==> src/rtl/lcd_fmt_pkg.sv <==
// rtl/lcd_fmt_pkg.sv - shared states, character constants and hex helper for lcd_text_formatter
package lcd_fmt_pkg;

    typedef enum logic [2:0] {
        IDLE,
        CAPTURE,
        HEX,
        BCD,
        DEC,
        SWAP
    } fmt_state_e;

    // Label bytes, leftmost character in the top byte.
    localparam logic [23:0] LBL_R0    = 24'h52_30_3D;  // "R0="
    localparam logic [23:0] LBL_R1    = 24'h52_31_3D;  // "R1="
    localparam logic [7:0]  CHAR_ZERO = 8'h30;
    localparam logic [7:0]  CHAR_A_UP = 8'h41;
    localparam logic [7:0]  CHAR_A_LO = 8'h61;

    function automatic logic [7:0] hex2ascii(input logic [3:0] nibble, input logic upper);
        logic [7:0] base;
        if (nibble < 4'd10) begin
            return CHAR_ZERO + {4'b0000, nibble};
        end
        base = upper ? CHAR_A_UP : CHAR_A_LO;
        return base + {4'b0000, nibble} - 8'd10;
    endfunction

endpackage

==> src/rtl/lcd_bin2bcd.sv <==
// rtl/lcd_bin2bcd.sv - 16-cycle iterative double-dabble binary to 5-digit BCD converter
//  Compiled only when LCD_FMT_DEC_EN is defined.
//  clk, rstn : clock, asynchronous active-low reset
//  start     : load bin and begin conversion (one cycle)
//  bin[15:0] : binary value sampled with start
//  done      : high in the cycle whose edge performs the final step; bcd valid from next cycle
//  bcd[19:0] : five BCD digits, digit 4 in bcd[19:16]
`ifdef LCD_FMT_DEC_EN
module lcd_bin2bcd (
    input  logic        clk,
    input  logic        rstn,
    input  logic        start,
    input  logic [15:0] bin,
    output logic        done,
    output logic [19:0] bcd
);

    logic        running;
    logic [3:0]  step;
    logic [15:0] bin_r;
    logic [19:0] bcd_r;
    logic [19:0] adj;

    // Add-3 correction on every digit that would overflow past 9 after the shift.
    always_comb begin
        adj = bcd_r;
        for (int d = 0; d < 5; d++) begin
            if (bcd_r[4*d +: 4] >= 4'd5) begin
                adj[4*d +: 4] = bcd_r[4*d +: 4] + 4'd3;
            end
        end
    end

    always_ff @(posedge clk or negedge rstn) begin
        if (!rstn) begin
            running <= 1'b0;
            step    <= 4'd0;
            bin_r   <= 16'd0;
            bcd_r   <= 20'd0;
        end else if (start) begin
            running <= 1'b1;
            step    <= 4'd0;
            bin_r   <= bin;
            bcd_r   <= 20'd0;
        end else if (running) begin
            bcd_r <= {adj[18:0], bin_r[15]};
            bin_r <= {bin_r[14:0], 1'b0};
            step  <= step + 4'd1;
            if (step == 4'd15) begin
                running <= 1'b0;
            end
        end
    end

    assign done = running && (step == 4'd15);
    assign bcd  = bcd_r;

endmodule
`endif

==> src/rtl/lcd_text_formatter.sv <==
// rtl/lcd_text_formatter.sv - renders two 16-bit values as a double-buffered 2-line LCD text frame
//  Optional feature macro: LCD_FMT_DEC_EN (line 2 shows val1 as 5-digit decimal).
//  clk          : system clock
//  rstn         : asynchronous active-low reset
//  refresh      : frame request, sampled every cycle; merges into one pending request while busy
//  val0, val1   : values for line 1 and line 2, snapshotted at the start of a frame
//  rd_addr      : front-buffer character index (0..COLS-1 line 1, COLS..2*COLS-1 line 2)
//  rd_char      : registered character at rd_addr, 1-cycle latency
//  frame_valid  : sticky, set once the first frame is visible
//  frame_done   : 1-cycle pulse when a new frame becomes visible
//  busy         : high while a frame is being built
module lcd_text_formatter
    import lcd_fmt_pkg::*;
#(
    parameter int         COLS       = 16,
    parameter logic [7:0] BLANK_CHAR = 8'h20,
    parameter bit         HEX_UPPER  = 1'b1,
    localparam int        FRAME      = 2 * COLS,
    localparam int        ADDR_W     = $clog2(2 * COLS)
) (
    input  logic              clk,
    input  logic              rstn,
    input  logic              refresh,
    input  logic [15:0]       val0,
    input  logic [15:0]       val1,
    input  logic [ADDR_W-1:0] rd_addr,
    output logic [7:0]        rd_char,
    output logic              frame_valid,
    output logic              frame_done,
    output logic              busy
);

`ifdef LCD_FMT_DEC_EN
    localparam logic [2:0] HEX_LAST = 3'd3;
`else
    localparam logic [2:0] HEX_LAST = 3'd7;
`endif

    fmt_state_e        state, state_nxt;
    logic              pending;
    logic [2:0]        cnt;
    logic [15:0]       snap0, snap1;
    logic [7:0]        back  [FRAME];
    logic [7:0]        front [FRAME];

    logic [15:0]       hex_word;
    logic [3:0]        hex_nib;
    logic [ADDR_W-1:0] hex_pos;

    // Fixed part of the layout: labels at the start of each line, blanks elsewhere.
    function automatic logic [7:0] layout_char(input int pos);
        logic [7:0] ch;
        ch = BLANK_CHAR;
        if (pos == 0)        ch = LBL_R0[23:16];
        if (pos == 1)        ch = LBL_R0[15:8];
        if (pos == 2)        ch = LBL_R0[7:0];
        if (pos == COLS)     ch = LBL_R1[23:16];
        if (pos == COLS + 1) ch = LBL_R1[15:8];
        if (pos == COLS + 2) ch = LBL_R1[7:0];
        return ch;
    endfunction

    // Counts 0..3 address val0 digits MSB-first, 4..7 address val1 digits.
    always_comb begin
        hex_word = cnt[2] ? snap1 : snap0;
        hex_nib  = hex_word[{~cnt[1:0], 2'b00} +: 4];
        hex_pos  = cnt[2] ? ADDR_W'(COLS + 3) + ADDR_W'(cnt[1:0])
                          : ADDR_W'(3) + ADDR_W'(cnt[1:0]);
    end

`ifdef LCD_FMT_DEC_EN
    logic              bcd_start;
    logic              bcd_done;
    logic [19:0]       bcd_q;
    logic [2:0]        dec_sel;
    logic [3:0]        dec_digit;
    logic [ADDR_W-1:0] dec_pos;

    assign bcd_start = (state == HEX) && (state_nxt == BCD);

    lcd_bin2bcd u_bin2bcd (
        .clk   (clk),
        .rstn  (rstn),
        .start (bcd_start),
        .bin   (snap1),
        .done  (bcd_done),
        .bcd   (bcd_q)
    );

    // Most significant decimal digit first.
    always_comb begin
        dec_sel   = 3'd4 - cnt;
        dec_digit = bcd_q[{dec_sel, 2'b00} +: 4];
        dec_pos   = ADDR_W'(COLS + 3) + ADDR_W'(cnt);
    end
`endif

    always_comb begin
        state_nxt = state;
        case (state)
            IDLE:    if (refresh || pending) state_nxt = CAPTURE;
            CAPTURE: state_nxt = HEX;
`ifdef LCD_FMT_DEC_EN
            HEX:     if (cnt == HEX_LAST) state_nxt = BCD;
            BCD:     if (bcd_done) state_nxt = DEC;
            DEC:     if (cnt == 3'd4) state_nxt = SWAP;
`else
            HEX:     if (cnt == HEX_LAST) state_nxt = SWAP;
`endif
            SWAP:    state_nxt = IDLE;
            default: state_nxt = IDLE;
        endcase
    end

    always_ff @(posedge clk or negedge rstn) begin
        if (!rstn) begin
            state       <= IDLE;
            pending     <= 1'b0;
            cnt         <= 3'd0;
            snap0       <= 16'd0;
            snap1       <= 16'd0;
            frame_valid <= 1'b0;
            frame_done  <= 1'b0;
            rd_char     <= BLANK_CHAR;
            for (int i = 0; i < FRAME; i++) begin
                back[i]  <= BLANK_CHAR;
                front[i] <= BLANK_CHAR;
            end
        end else begin
            state      <= state_nxt;
            frame_done <= (state == SWAP);
            if (state == SWAP) begin
                frame_valid <= 1'b1;
            end

            // A request while idle starts the frame directly; otherwise it is remembered once.
            if (state == IDLE) begin
                pending <= 1'b0;
            end else if (refresh) begin
                pending <= 1'b1;
            end

            cnt <= (state_nxt != state) ? 3'd0 : cnt + 3'd1;

            case (state)
                CAPTURE: begin
                    snap0 <= val0;
                    snap1 <= val1;
                    for (int i = 0; i < FRAME; i++) begin
                        back[i] <= layout_char(i);
                    end
                end
                HEX: back[hex_pos] <= hex2ascii(hex_nib, HEX_UPPER);
`ifdef LCD_FMT_DEC_EN
                DEC: back[dec_pos] <= CHAR_ZERO + {4'b0000, dec_digit};
`endif
                SWAP: begin
                    for (int i = 0; i < FRAME; i++) begin
                        front[i] <= back[i];
                    end
                end
                default: ;
            endcase

            // On the swap edge the read bypasses to the back buffer so it sees the new frame.
            if ({1'b0, rd_addr} >= (ADDR_W + 1)'(FRAME)) begin
                rd_char <= BLANK_CHAR;
            end else if (state == SWAP) begin
                rd_char <= back[rd_addr];
            end else begin
                rd_char <= front[rd_addr];
            end
        end
    end

    assign busy = (state != IDLE);

endmodule

==> config.mk <==
export PLATFORM = asap7
export DESIGN_NAME = lcd_text_formatter
export DESIGN_NICKNAME = d
export VERILOG_FILES = /design/src/rtl/lcd_fmt_pkg.sv /design/src/rtl/lcd_bin2bcd.sv /design/src/rtl/lcd_text_formatter.sv
export SDC_FILE = /design/constraint.sdc
export NUM_CORES = 1
export LEC_CHECK = 0
export BUFFER_PORTS_ARGS = -buffer_cell BUFx2_ASAP7_75t_R
export CORE_MARGIN = 2
export CORE_UTILIZATION = 46
export CORNER = TC
export DETAILED_ROUTE_END_ITERATION = 7
export PLACE_DENSITY = 0.76
export SLEW_MARGIN = 15
export SYNTH_ARGS = -nofsm -noshare
export SYNTH_HDL_FRONTEND = slang
export SYNTH_SLANG_ARGS = --single-unit
==> constraint.sdc <==
# times in ps, capacitances in fF
create_clock -name clk -period 340 [get_ports clk]
set_input_delay 34 -clock clk [delete_from_list [all_inputs] [get_ports clk]]
set_output_delay 34 -clock clk [all_outputs]
set_load 3 [all_outputs]
==> results of run 1 <==
[cell type report]
class | instances | area share, %
timing repair buffer | 178 | 9.07
sequential | 166 | 40.1
tap | 124 | 2.30
multi-input combinational | 598 | 38.7
clock inverter | 9 | 0.511
inverter | 72 | 2.03
clock buffer | 22 | 2.69
tie | 167 | 4.65
[synthesized netlist by cell type]
| cell | n | share of area [%] |
|---|---|---|
| AOI221x1 | 1 | 0.16 |
| INVx1 | 70 | 2.3 |
| NOR2x2 | 1 | 0.11 |
| AO221x1 | 9 | 1.0 |
| OA31x2 | 9 | 1.5 |
| AOI211x1 | 2 | 0.27 |
| BUFx3 | 2 | 0.13 |
| NOR3x2 | 1 | 0.22 |
| AO222x2 | 1 | 0.13 |
| OA22x2 | 1 | 0.11 |
| AO32x1 | 3 | 0.27 |
| NOR2x1 | 31 | 2.1 |
| BUFx6f | 7 | 0.78 |
| OA21x2 | 54 | 4.2 |
| OR2x2 | 11 | 0.73 |
| INVx2 | 2 | 0.089 |
| OAI21x1 | 25 | 2.2 |
| XOR2x2 | 1 | 0.12 |
| AO21x2 | 8 | 0.62 |
| AO22x2 | 1 | 0.11 |
| NAND2x1 | 99 | 6.6 |
| AO33x2 | 2 | 0.22 |
| AND2x4 | 3 | 0.33 |
| AOI21x1 | 44 | 3.9 |
| OR3x1 | 30 | 2.0 |
| OR3x2 | 10 | 0.78 |
| AOI22x1 | 1 | 0.11 |
| DFFASRHQNx1 | 166 | 48 |
| OAI22x1 | 3 | 0.33 |
| TIEHIx1 | 1 | 0.033 |
| NAND2x2 | 1 | 0.11 |
| AND4x1 | 10 | 0.78 |
| OA211x2 | 51 | 4.5 |
| AO21x1 | 74 | 4.9 |
| AND2x2 | 78 | 5.2 |
| BUFx2 | 50 | 2.8 |
| AND3x1 | 23 | 1.5 |
| TIELOx1 | 1 | 0.033 |
| OR4x1 | 1 | 0.078 |
| NAND3x1 | 1 | 0.12 |
| AO22x1 | 8 | 0.80 |
[flip-flops by register name, summed over array words and instances (netlist names)]
signal	count
state	3
back	59
snap0	16
rd_char	7
front	59
pending	1
frame_done	1
snap1	16
cnt	3
frame_valid	1
[metal layers]
layer	wire length, µm	share of wire [%]
M7	0	0
M6	0	0
M5	33	1.2
M4	292	10
M3	1420	50
M2	1100	39
[logic make-up after synthesis]
family                    synth area share [%]
buffers and inverters                     6.09
other                                   0.0664
and+or+nand+nor                           20.6
AOI/OAI and AO/OA                         25.3
xor gates and xnor gates                 0.122
DFF                                       47.8
[critical path: stages, from the launching register on]
cell	delay (ps)
DFFASRHQNx1	76
BUFx6f	32
AND2x4	23
OA211x2	37
AOI21x1	19
AND2x4	27
AND4x2	56
OA31x2	39
[layout by cell type, fill, tap and decap left out, types with 2 or more instances in the layout]
| cell | synthesis | routed |
|---|---|---|
| AND2x2 | 78 | 78 |
| AND2x4 | 3 | 3 |
| AND3x1 | 23 | 23 |
| AND4x1 | 10 | 8 |
| AND4x2 | 0 | 2 |
| AO21x1 | 74 | 74 |
| AO21x2 | 8 | 8 |
| AO221x1 | 9 | 9 |
| AO22x1 | 8 | 8 |
| AO32x1 | 3 | 3 |
| AO33x2 | 2 | 2 |
| AOI211x1 | 2 | 2 |
| AOI21x1 | 44 | 44 |
| BUFx10 | 0 | 19 |
| BUFx2 | 50 | 138 |
| BUFx3 | 2 | 29 |
| BUFx6f | 7 | 11 |
| DFFASRHQNx1 | 166 | 166 |
| INVx1 | 70 | 69 |
| INVx2 | 2 | 3 |
| INVx3 | 0 | 3 |
| INVx4 | 0 | 2 |
| INVx5 | 0 | 4 |
| NAND2x1 | 99 | 99 |
| NOR2x1 | 31 | 31 |
| OA211x2 | 51 | 51 |
| OA21x2 | 54 | 54 |
| OA31x2 | 9 | 9 |
| OAI21x1 | 25 | 25 |
| OAI22x1 | 3 | 3 |
| OR2x2 | 11 | 11 |
| OR3x1 | 30 | 30 |
| OR3x2 | 10 | 10 |
| TIEHIx1 | 1 | 166 |
[report_power, final]
group / internal, mW / switching, mW
Sequential: 0.582 / 0.101
Clock: 0.268 / 0.225
Combinational: 0.379 / 0.478
[worst max path at each step]
stage	endpoint	start	slack (ps)
2_1_floorplan	back[201]	cnt[0]	30
3_3_place_gp	back[89]	cnt[1]	2
3_5_place_dp	back[217]	cnt[1]	-4
4_1_cts	back[72]	cnt[2]	8
5_1_grt	back[73]	cnt[1]	0.4
6_report	back[73]	cnt[1]	7
[stage by stage]
stage	util, %	setup TNS [ps]	worst slack, ps
after floorplan	-	0	30.0
after global placement	51.6	0	2.05
after detailed placement	51.6	-15.0	-3.59
after CTS	55.3	0	8.34
after global routing	55.7	0	0.420
final	55.7	0	6.60
[repair_timing]
action / 4_1_cts / 5_1_grt
cloned: 0 / 0
endpoints found under the hold margin: 92 / 14
hold buffers: 75 / 14
gates resized for setup: 1 / 1
setup endpoints to repair: 8 / 1
==> results by group, run 1 <==
Layout
  • Sequential standard cell area: roughly 63 µm²
  • Cell area after layout: 157 µm²
  • # diodes: 0
  • Fillcell total: 1347
  • Share of cells above drive strength 1: 36.9%
  • Area delta synth->final: 19.2%
  • Area of the multi-input gates: just over 60 µm²
  • # nets final: 1240
  • Fin cells: about 1300

Logic synthesis
  • Post-synthesis cell type count: ~40
  • Seq cells post-synth: around 170
  • Post-Syn Instances: 897
  • Post-synthesis sequential area ratio: a little under half
  • Mapped Area: 132 µm²
  • Syn Area/Cell: 0.147 µm²
  • Yosys warnings: 1

Min path
  • Worst Hold End: snap1[11]
  • Min-delay src: val1[11]
  • Min-delay worst type: input port to flop
  • Hold Crit Depth: 4

Placement
  • Cells after DPL: about 1200
  • Post-DP Area: between 100 and 150 µm²
  • Port-buffer cells: approximately 50
  • HPWL after DPL: between 1.5 and 2 mm
  • RePlAce Congestion: ~0.58

Drt
  • Remaining antenna violation count: 0
  • Post-route DRC: 0
  • DR iter-0 viols: between 200 and 300
  • Router iterations before antenna repair: 4
  • Drt via density: about 7
  • Final wirelength: about 2.9 mm
  • WL/cell: about 2.1 µm
  • DR vias: about 9400

Floorplan
  • Core area: between 200 and 300 µm²
  • DIE WIDTH: roughly 21 µm
  • Io pins: 51
  • Die height: around 21 µm
  • Row count: 62
  • Die area: between 400 and 500 µm²
  • Initial Utilization: roughly 47%

Global routing
  • Pin count of the biggest net entering global routing: between 60 and 70
  • GR Util All Layers: approximately 8%
  • M2 global-route usage: 18.8%
  • M3 Resource Use GR: 15.9%
  • GRT busiest layer: M2
  • Vias in the first global route: about 8400
  • Total grt overflow: 0
  • First-pass GRT wire length: 4.45 mm
  • M4 usage: between 2 and 2.5%

CTS
  • Worst-Skew Late Latency: just under 90 ps
  • Clock buffer count from CTS: 17
  • Clock Tree Root: BUFx4
  • CTS tree: built
  • CTS max path bufs: 2
  • CTS H-Tree Depth: 4
  • Clock transition at path regs: ~17 ps
  • Post-CTS Setup Inserts: 0
  • CTS sink cnt: ~170

Outcome
  • Status: complete, no violations

Critical path
  • Reg2reg end: back[73]
  • Required time of the critical path: between 400 and 500 ps
  • CP endpoint kind: flop
  • R2R depth: 7
  • Worst R2R Start: cnt[1]
  • Max Fanout on Critical Path: 9
  • Setup CP Type: flop to flop
  • CP startpoint kind: flop
  • Reg2reg setup slack: 7 ps
  • Worst path arrival time: 398 ps

STA
  • WHS: ~3.8 ps
  • Final worst path period need: ~330 ps
  • Fin. Hold Viols: 0
  • Worst slew pin tran: approximately 200 ps
  • Setup Viol. Count Final: 0
  • Layout Skew: a little under 7 ps
  • Max-slew headroom: 38.4%
  • Tcrit/Tclk final: between 90 and 100%
  • Fmax: between 2 and 3 GHz
  • Pins Over Slew Limit: 0
  • Setup repair after global routing missed its margin: no

Power and ir drop
  • Pwr Total: around 2.0 mW
  • Maximum vdd drop: 5.52 mV
  • Pwr Density: between 10000 and 15000 nW/µm²
  • LEAKAGE: about 120 nW

Flow run
  • Max Cap Viol: 0
(Power assumes the default switching activity.)
==> run 2, diff against run 1 <==
--- a/config.mk
+++ b/config.mk
@@ -6,11 +6,13 @@
 export NUM_CORES = 1
 export LEC_CHECK = 0
 export BUFFER_PORTS_ARGS = -buffer_cell BUFx2_ASAP7_75t_R
+export CELL_PAD_IN_SITES_DETAIL_PLACEMENT = 0
+export CELL_PAD_IN_SITES_GLOBAL_PLACEMENT = 1
 export CORE_MARGIN = 2
 export CORE_UTILIZATION = 46
 export CORNER = TC
 export DETAILED_ROUTE_END_ITERATION = 7
-export PLACE_DENSITY = 0.76
+export PLACE_DENSITY = 0.87
 export SLEW_MARGIN = 15
 export SYNTH_ARGS = -nofsm -noshare
 export SYNTH_HDL_FRONTEND = slang
==> results by group, run 2 (synthesized netlist as in run 1, its figures left out) <==
Layout
  • Area of the multi-input gates: 60.7 µm² (about the same)
  • Fillcell total: 1419 (+5.3%)
  • Share of cells above drive strength 1: 37.2% (+0.33 points)
  • Area delta synth->final: 20.0%
  • Cell area after layout: 158 µm² (+0.68%)
  • # diodes: 0 (unchanged)
  • Most frequent cells in the layout: DFFASRHQNx1, TIEHIx1, BUFx2
  • Sequential standard cell area: 62.9 µm² (unchanged)
  • Biggest regs: back (59), front (59)
  • Fin cells: 1344 (+0.60%)
  • Final Util: 56.0% (+0.38 points)
  • # nets final: 1247 (+0.56%)

Floorplan
  • Initial Utilization: 46.7% (unchanged)
  • Die height: 20.9 µm (unchanged)
  • Row count: 62 (unchanged)
  • Core area: 282 µm² (unchanged)
  • Io pins: 51 (unchanged)
  • Die area: 438 µm² (unchanged)
  • DIE WIDTH: 20.9 µm (unchanged)

Flow run
  • Max Cap Viol: 0 (unchanged)

Global routing
  • M2 global-route usage: 18.5% (-0.29 points)
  • GRT busiest layer: M2
  • M4 usage: 2.22% (+0.044 points)
  • First-pass GRT wire length: 4.44 mm (-0.11%)
  • M3 Resource Use GR: 16.3% (+0.42 points)
  • Vias in the first global route: 8348 (-0.75%)
  • GR Util All Layers: 7.86% (+0.061 points)
  • Total grt overflow: 0 (unchanged)
  • Pin count of the biggest net entering global routing: 58 (-4.9%)

CTS
  • Clock transition at path regs: 18 ps (about the same)
  • CTS H-Tree Depth: 4 (unchanged)
  • CTS tree: built
  • Worst-Skew Late Latency: 90 ps (+3 ps)
  • Clock buffer count from CTS: 17 (unchanged)
  • CTS sink cnt: 166 (unchanged)
  • CTS max path bufs: 2 (unchanged)
  • Clock Tree Root: BUFx4

Drt
  • Remaining antenna violation count: 0 (unchanged)
  • Final wirelength: 2.85 mm (-0.18%)
  • DR vias: 9407 (+0.31%)
  • Drt via density: 7.00 (-0.29%)
  • WL/cell: 2.12 µm (-0.77%)
  • Router iterations before antenna repair: 4 (unchanged)
  • Post-route DRC: 0 (unchanged)
  • DR iter-0 viols: 225 (-19%)

Critical path
  • Setup CP Type: flop to flop
  • CP endpoint kind: flop
  • Max Fanout on Critical Path: 10 (+1)
  • Critical path, cell by cell: BUFx3 > NAND2x1 > OA211x2 > AOI21x1 > AND2x4 > AND4x2 > OA31x2
  • CP startpoint kind: flop
  • CP delay by family, top: compound AO/OA/AOI/OAI gates
  • Slowest CP cell: DFFASRHQNx1
  • R2R depth: 7 (unchanged)
  • Worst path depth: 7 (unchanged)
  • Required time of the critical path: 404 ps (about the same)
  • Worst path arrival time: 402 ps (+4 ps)
  • Worst stage delay on the critical path: 80 ps (+4 ps)
  • CP bufs+invs: 1 (unchanged)

Power and ir drop
  • Logic pwr share: 42.4% (+0.2 points)
  • Net Sw Power: 827 µW (+2.9%)
  • Maximum vdd drop: 5.24 mV (-5.1%)
  • LEAKAGE: 122 nW (+1.5%)
  • Flop pwr share: 32.9% (-0.7 points)
  • P_int: 1.24 mW (+0.87%)
  • Clock Power Share: 24.7% (+0.5 points)
  • Switching Fraction: 40.0% (+0.49 points)
  • Pwr Density: 13100 nW/µm² (+1.0%)
  • Pwr Total: 2.07 mW (+1.7%)

STA
  • Max-slew headroom: 59.4% (+21 points)
  • Setup repair after global routing missed its margin: yes
  • Layout Skew: 11.5 ps (+4.75 ps)
  • Fmax: 2.96 GHz (-1.3%)
  • Tcrit/Tclk final: 99.4% (+1.3 points)
  • Pins Over Slew Limit: 0 (unchanged)
  • Setup TNS Final: 0 ps (unchanged)
  • Fin. Hold Viols: 0 (unchanged)
  • Worst slew pin tran: 130 ps (-67.2 ps)
  • Setup Viol. Count Final: 0 (unchanged)
  • Final worst path period need: 338 ps (+4.52 ps)

Min path
  • Min-delay worst type: input port to flop
  • Hold Crit Depth: 4 (unchanged)

Placement
  • RePlAce Congestion: 0.589 (+0.98%)
  • Cells after DPL: 1220 (+0.33%)
  • HPWL after DPL: 2.04 mm (+2.4%)
  • Post-DP Area: 146 µm² (+0.20%)
  • Port-buffer cells: 49 (unchanged)

Outcome
  • Status: complete, no violations
[run 2: cell types whose count changed in the layout (fill, tap and decap cells not counted)]
cell / delta
AND4x1: +1
AND4x2: -1
BUFx10: -1
BUFx2: -1
BUFx3: +8
BUFx6f: -2
BUFx8: +1
CKINVDCx6p67: +1
INVx3: -3
INVx4: -1
INVx6: +5
INVx8: +1
[run 2: power by group through the flow]
stage | Combinational, mW | Sequential [mW] | Clock [mW]
after floorplan | 0.731 | 0.672 | 0
after global placement | 0.809 | 0.692 | 0
after detailed placement | 0.820 | 0.693 | 0
after CTS | 0.870 | 0.680 | 0.513
after global routing | 0.920 | 0.687 | 0.530
final | 0.876 | 0.680 | 0.510
[run 2: layout make-up]
type                            instances  share of cell area [%]
Tap cell                              124                    2.29
Tie cell                              167                    4.62
Multi-Input combinational cell        598                    38.4
Timing Repair Buffer                  185                    9.40
Clock buffer                           20                    2.48
Inverter                               72                    2.02
Clock inverter                         12                   0.996
Sequential cell                       166                    39.8
[run 2: worst min-delay path: stages]
cell and delay (ps):
BUFx2 15, BUFx2 17, BUFx2 17, AO21x1 19
[run 2: timing repair]
item                                    in CTS  in global routing
gates cloned                                 0                  2
gates resized for setup                      1                  2
setup buffers                                1                  0
hold endpoints to repair                    68                  8
endpoints found under the setup margin       9                  8
pin swaps                                    0                  1
hold buffers                                82                  7
[run 2: worst paths after layout]
path / startpoint / to / slack, ps
hold reg to reg: back[245] / back[245] / 55
setup reg to reg: cnt[2] / back[81] / 2
setup / recovery: cnt[2] / back[81] / 2
hold / removal: val0[5] / snap0[5] / 4
min in group asynchronous: rstn / front[126] / 14
max in group asynchronous: rstn / front[77] / 235
[run 2: per-stage QoR]
| step | hold WS (ps) | setup slack, ps |
|---|---|---|
| 2_1_floorplan | 7.33 | 30.0 |
| 3_3_place_gp | 45.7 | -6.61 |
| 3_5_place_dp | 45.0 | -12.8 |
| 4_1_cts | 0.201 | 5.41 |
| 5_1_grt | 0.128 | -5.60 |
| 6_report | 3.56 | 2.08 |
[run 2: metal layers]
metal	wire, µm	vias up
M7	0	-
M6	0	0
M5	37	0
M4	260	30
M3	1460	533
M2	1090	5328
M1	-	3516
==> run 3, diff against run 2 <==
==> constraint.sdc (replaced) <==
# times in ps, capacitances in fF
create_clock -name clk -period 340 [get_ports clk]
set_input_delay 0 -clock clk [delete_from_list [all_inputs] [get_ports clk]]
set_output_delay 0 -clock clk [all_outputs]
set_load 3 [all_outputs]
==> results by group, run 3 (synthesized netlist as in run 1, its figures left out) <==
Outcome
  • Status: complete, no violations

STA
  • Setup Viol. Count Final: 0 (unchanged)
  • Final worst path period need: 332 ps (-5.42 ps)
  • Tcrit/Tclk final: 97.8% (-1.6 points)
  • Fin. Hold Viols: 0 (unchanged)
  • Setup TNS Final: 0 ps (unchanged)
  • WHS: 2.90 ps (-0.658 ps)
  • Setup repair after global routing missed its margin: no
  • Layout Skew: 13.3 ps (+1.75 ps)
  • Max-slew headroom: 55.6% (-3.8 points)
  • Fmax: 3.01 GHz (+1.6%)
  • Worst slew pin tran: 142 ps (+12.1 ps)
  • Pins Over Slew Limit: 0 (unchanged)

Flow run
  • Max Cap Viol: 0 (unchanged)

Drt
  • DR iter-0 viols: 359 (+60%)
  • Router iterations before antenna repair: 4 (unchanged)
  • DR vias: 9858 (+4.8%)
  • Post-route DRC: 0 (unchanged)
  • Remaining antenna violation count: 0 (unchanged)
  • Final wirelength: 3.07 mm (+8.0%)
  • Drt via density: 6.93 (-0.95%)
  • WL/cell: 2.16 µm (+2.1%)

Power and ir drop
  • LEAKAGE: 127 nW (+4.8%)
  • Pwr Density: 12900 nW/µm² (-1.3%)
  • Switching Fraction: 40.2% (+0.20 points)
  • Logic pwr share: 44.6% (+2.2 points)
  • Maximum vdd drop: 6.40 mV (+22%)
  • Flop pwr share: 32.1% (-0.8 points)
  • Net Sw Power: 854 µW (+3.2%)
  • Pwr Total: 2.12 mW (+2.7%)
  • Clock Power Share: 23.3% (-1.4 points)
  • P_int: 1.27 mW (+2.3%)

Critical path
  • CP endpoint kind: flop
  • Max Fanout on Critical Path: 19 (+9)
  • Worst path arrival time: 397 ps (-4 ps)
  • Required time of the critical path: 405 ps (about the same)
  • CP startpoint kind: flop
  • Setup CP Type: flop to flop

CTS
  • Worst-Skew Late Latency: 92 ps (+2 ps)
  • Clock buffer count from CTS: 17 (unchanged)
  • CTS tree: built
  • CTS sink cnt: 166 (unchanged)
  • CTS max path bufs: 2 (unchanged)
  • Clock transition at path regs: 20 ps (+2 ps)
  • Clock Tree Root: BUFx4
  • CTS H-Tree Depth: 4 (unchanged)

Layout
  • Share of cells above drive strength 1: 41.0% (+3.8 points)
  • Commonest non-fill, non-tap cell in the layout: BUFx2
  • Area of the multi-input gates: 60.7 µm² (unchanged)
  • # diodes: 0 (unchanged)
  • Fillcell total: 1381 (-2.7%)
  • Most frequent cells in the layout: BUFx2, DFFASRHQNx1, TIEHIx1
  • Sequential standard cell area: 62.9 µm² (unchanged)
  • Cell area after layout: 164 µm² (+4.0%)
  • # nets final: 1325 (+6.3%)
  • Biggest regs: back (59), front (59)
  • Area delta synth->final: 24.9%

Placement
  • Port-buffer cells: 49 (unchanged)
  • RePlAce Congestion: 0.594 (+0.78%)
  • Post-DP Area: 146 µm² (about the same)
  • HPWL after DPL: 2.05 mm (+0.76%)

Global routing
  • Pin count of the biggest net entering global routing: 53 (-8.6%)
  • First-pass GRT wire length: 4.83 mm (+8.8%)
  • M4 usage: 2.60% (+0.38 points)
  • GRT busiest layer: M2
  • M3 Resource Use GR: 18.1% (+1.8 points)
  • Vias in the first global route: 9084 (+8.8%)
  • M2 global-route usage: 19.6% (+1.1 points)
  • Total grt overflow: 0 (unchanged)
  • GR Util All Layers: 8.63% (+0.77 points)

Floorplan
  • Row count: 62 (unchanged)
  • Io pins: 51 (unchanged)
  • Initial Utilization: 46.7% (unchanged)
  • Core area: 282 µm² (unchanged)
  • DIE WIDTH: 20.9 µm (unchanged)
  • Die height: 20.9 µm (unchanged)
  • Die area: 438 µm² (unchanged)

Min path
  • Min-delay worst type: input port to asynchronous set/reset pin
## run 3: changes by cell type in the layout (fill, tap and decap cells not counted), moves of 2 or more
cell and delta:
BUFx2 +81, BUFx3 -4, CKINVDCx5p33 +3, INVx3 +3, INVx5 -2, INVx6 -2
## run 3: critical path, stage by stage, from the launching register on
cell and delay (ps):
DFFASRHQNx1 82, BUFx3 33, BUFx3 22, NAND2x1 10, AO32x1 33, AOI221x1 20, BUFx6f 29, OA31x2 47
OA21x2 30
## run 3: per-stage QoR
stage	setup WS [ps]	utilization, %	instances
after CTS	8.92	58.3	1422
after floorplan	30.0	-	1062
after global placement	-7.78	51.7	1219
final	7.50	58.3	1422
after global routing	1.26	58.3	1422
after detailed placement	-15.4	51.7	1219
## run 3: routing by layer
metal / up-vias / wire, µm
M7: - / 0
M6: 0 / 0
M5: 0 / 61
M4: 43 / 317
M3: 629 / 1580
M2: 5514 / 1110
M1: 3672 / -
## run 3: what timing repair did
item | 4_1_cts | 5_1_grt
endpoints found under the setup margin | 11 | 6
hold buffers | 170 | 0
setup buffers | 1 | 0
pin swaps | 0 | 1
hold endpoints to repair | 120 | 0
## run 3: path summary, 6_finish.rpt
kind,from,endpoint,slack (ps),cells past startpoint
setup / recovery,cnt[0],back[82],8,8
hold / removal,rstn,front[125],3,6
setup reg to reg,cnt[0],back[82],8,8
hold reg to reg,frame_valid,frame_valid,56,1
max in group asynchronous,rstn,back[230],228,7
min in group clk,rd_addr[3],rd_char[4],4,7
## run 3: area by class of cell
cell class	instances	area share, %
repair buffers	263	12.6
clock buffers	19	2.20
clock inverters	13	1.48
multi-input cells	598	36.9
well taps	124	2.20
flip-flops and latches	166	38.3
tie cells	167	4.44
inverters	72	1.94
## run 3: power groups by stage
stage | clock network [mW] | registers [mW] | logic, mW
detailed placement | 0 | 0.692 | 0.820
finish | 0.494 | 0.682 | 0.946
global route | 0.512 | 0.688 | 0.986
global placement | 0 | 0.691 | 0.810
CTS | 0.495 | 0.679 | 0.932
floorplan | 0 | 0.672 | 0.731
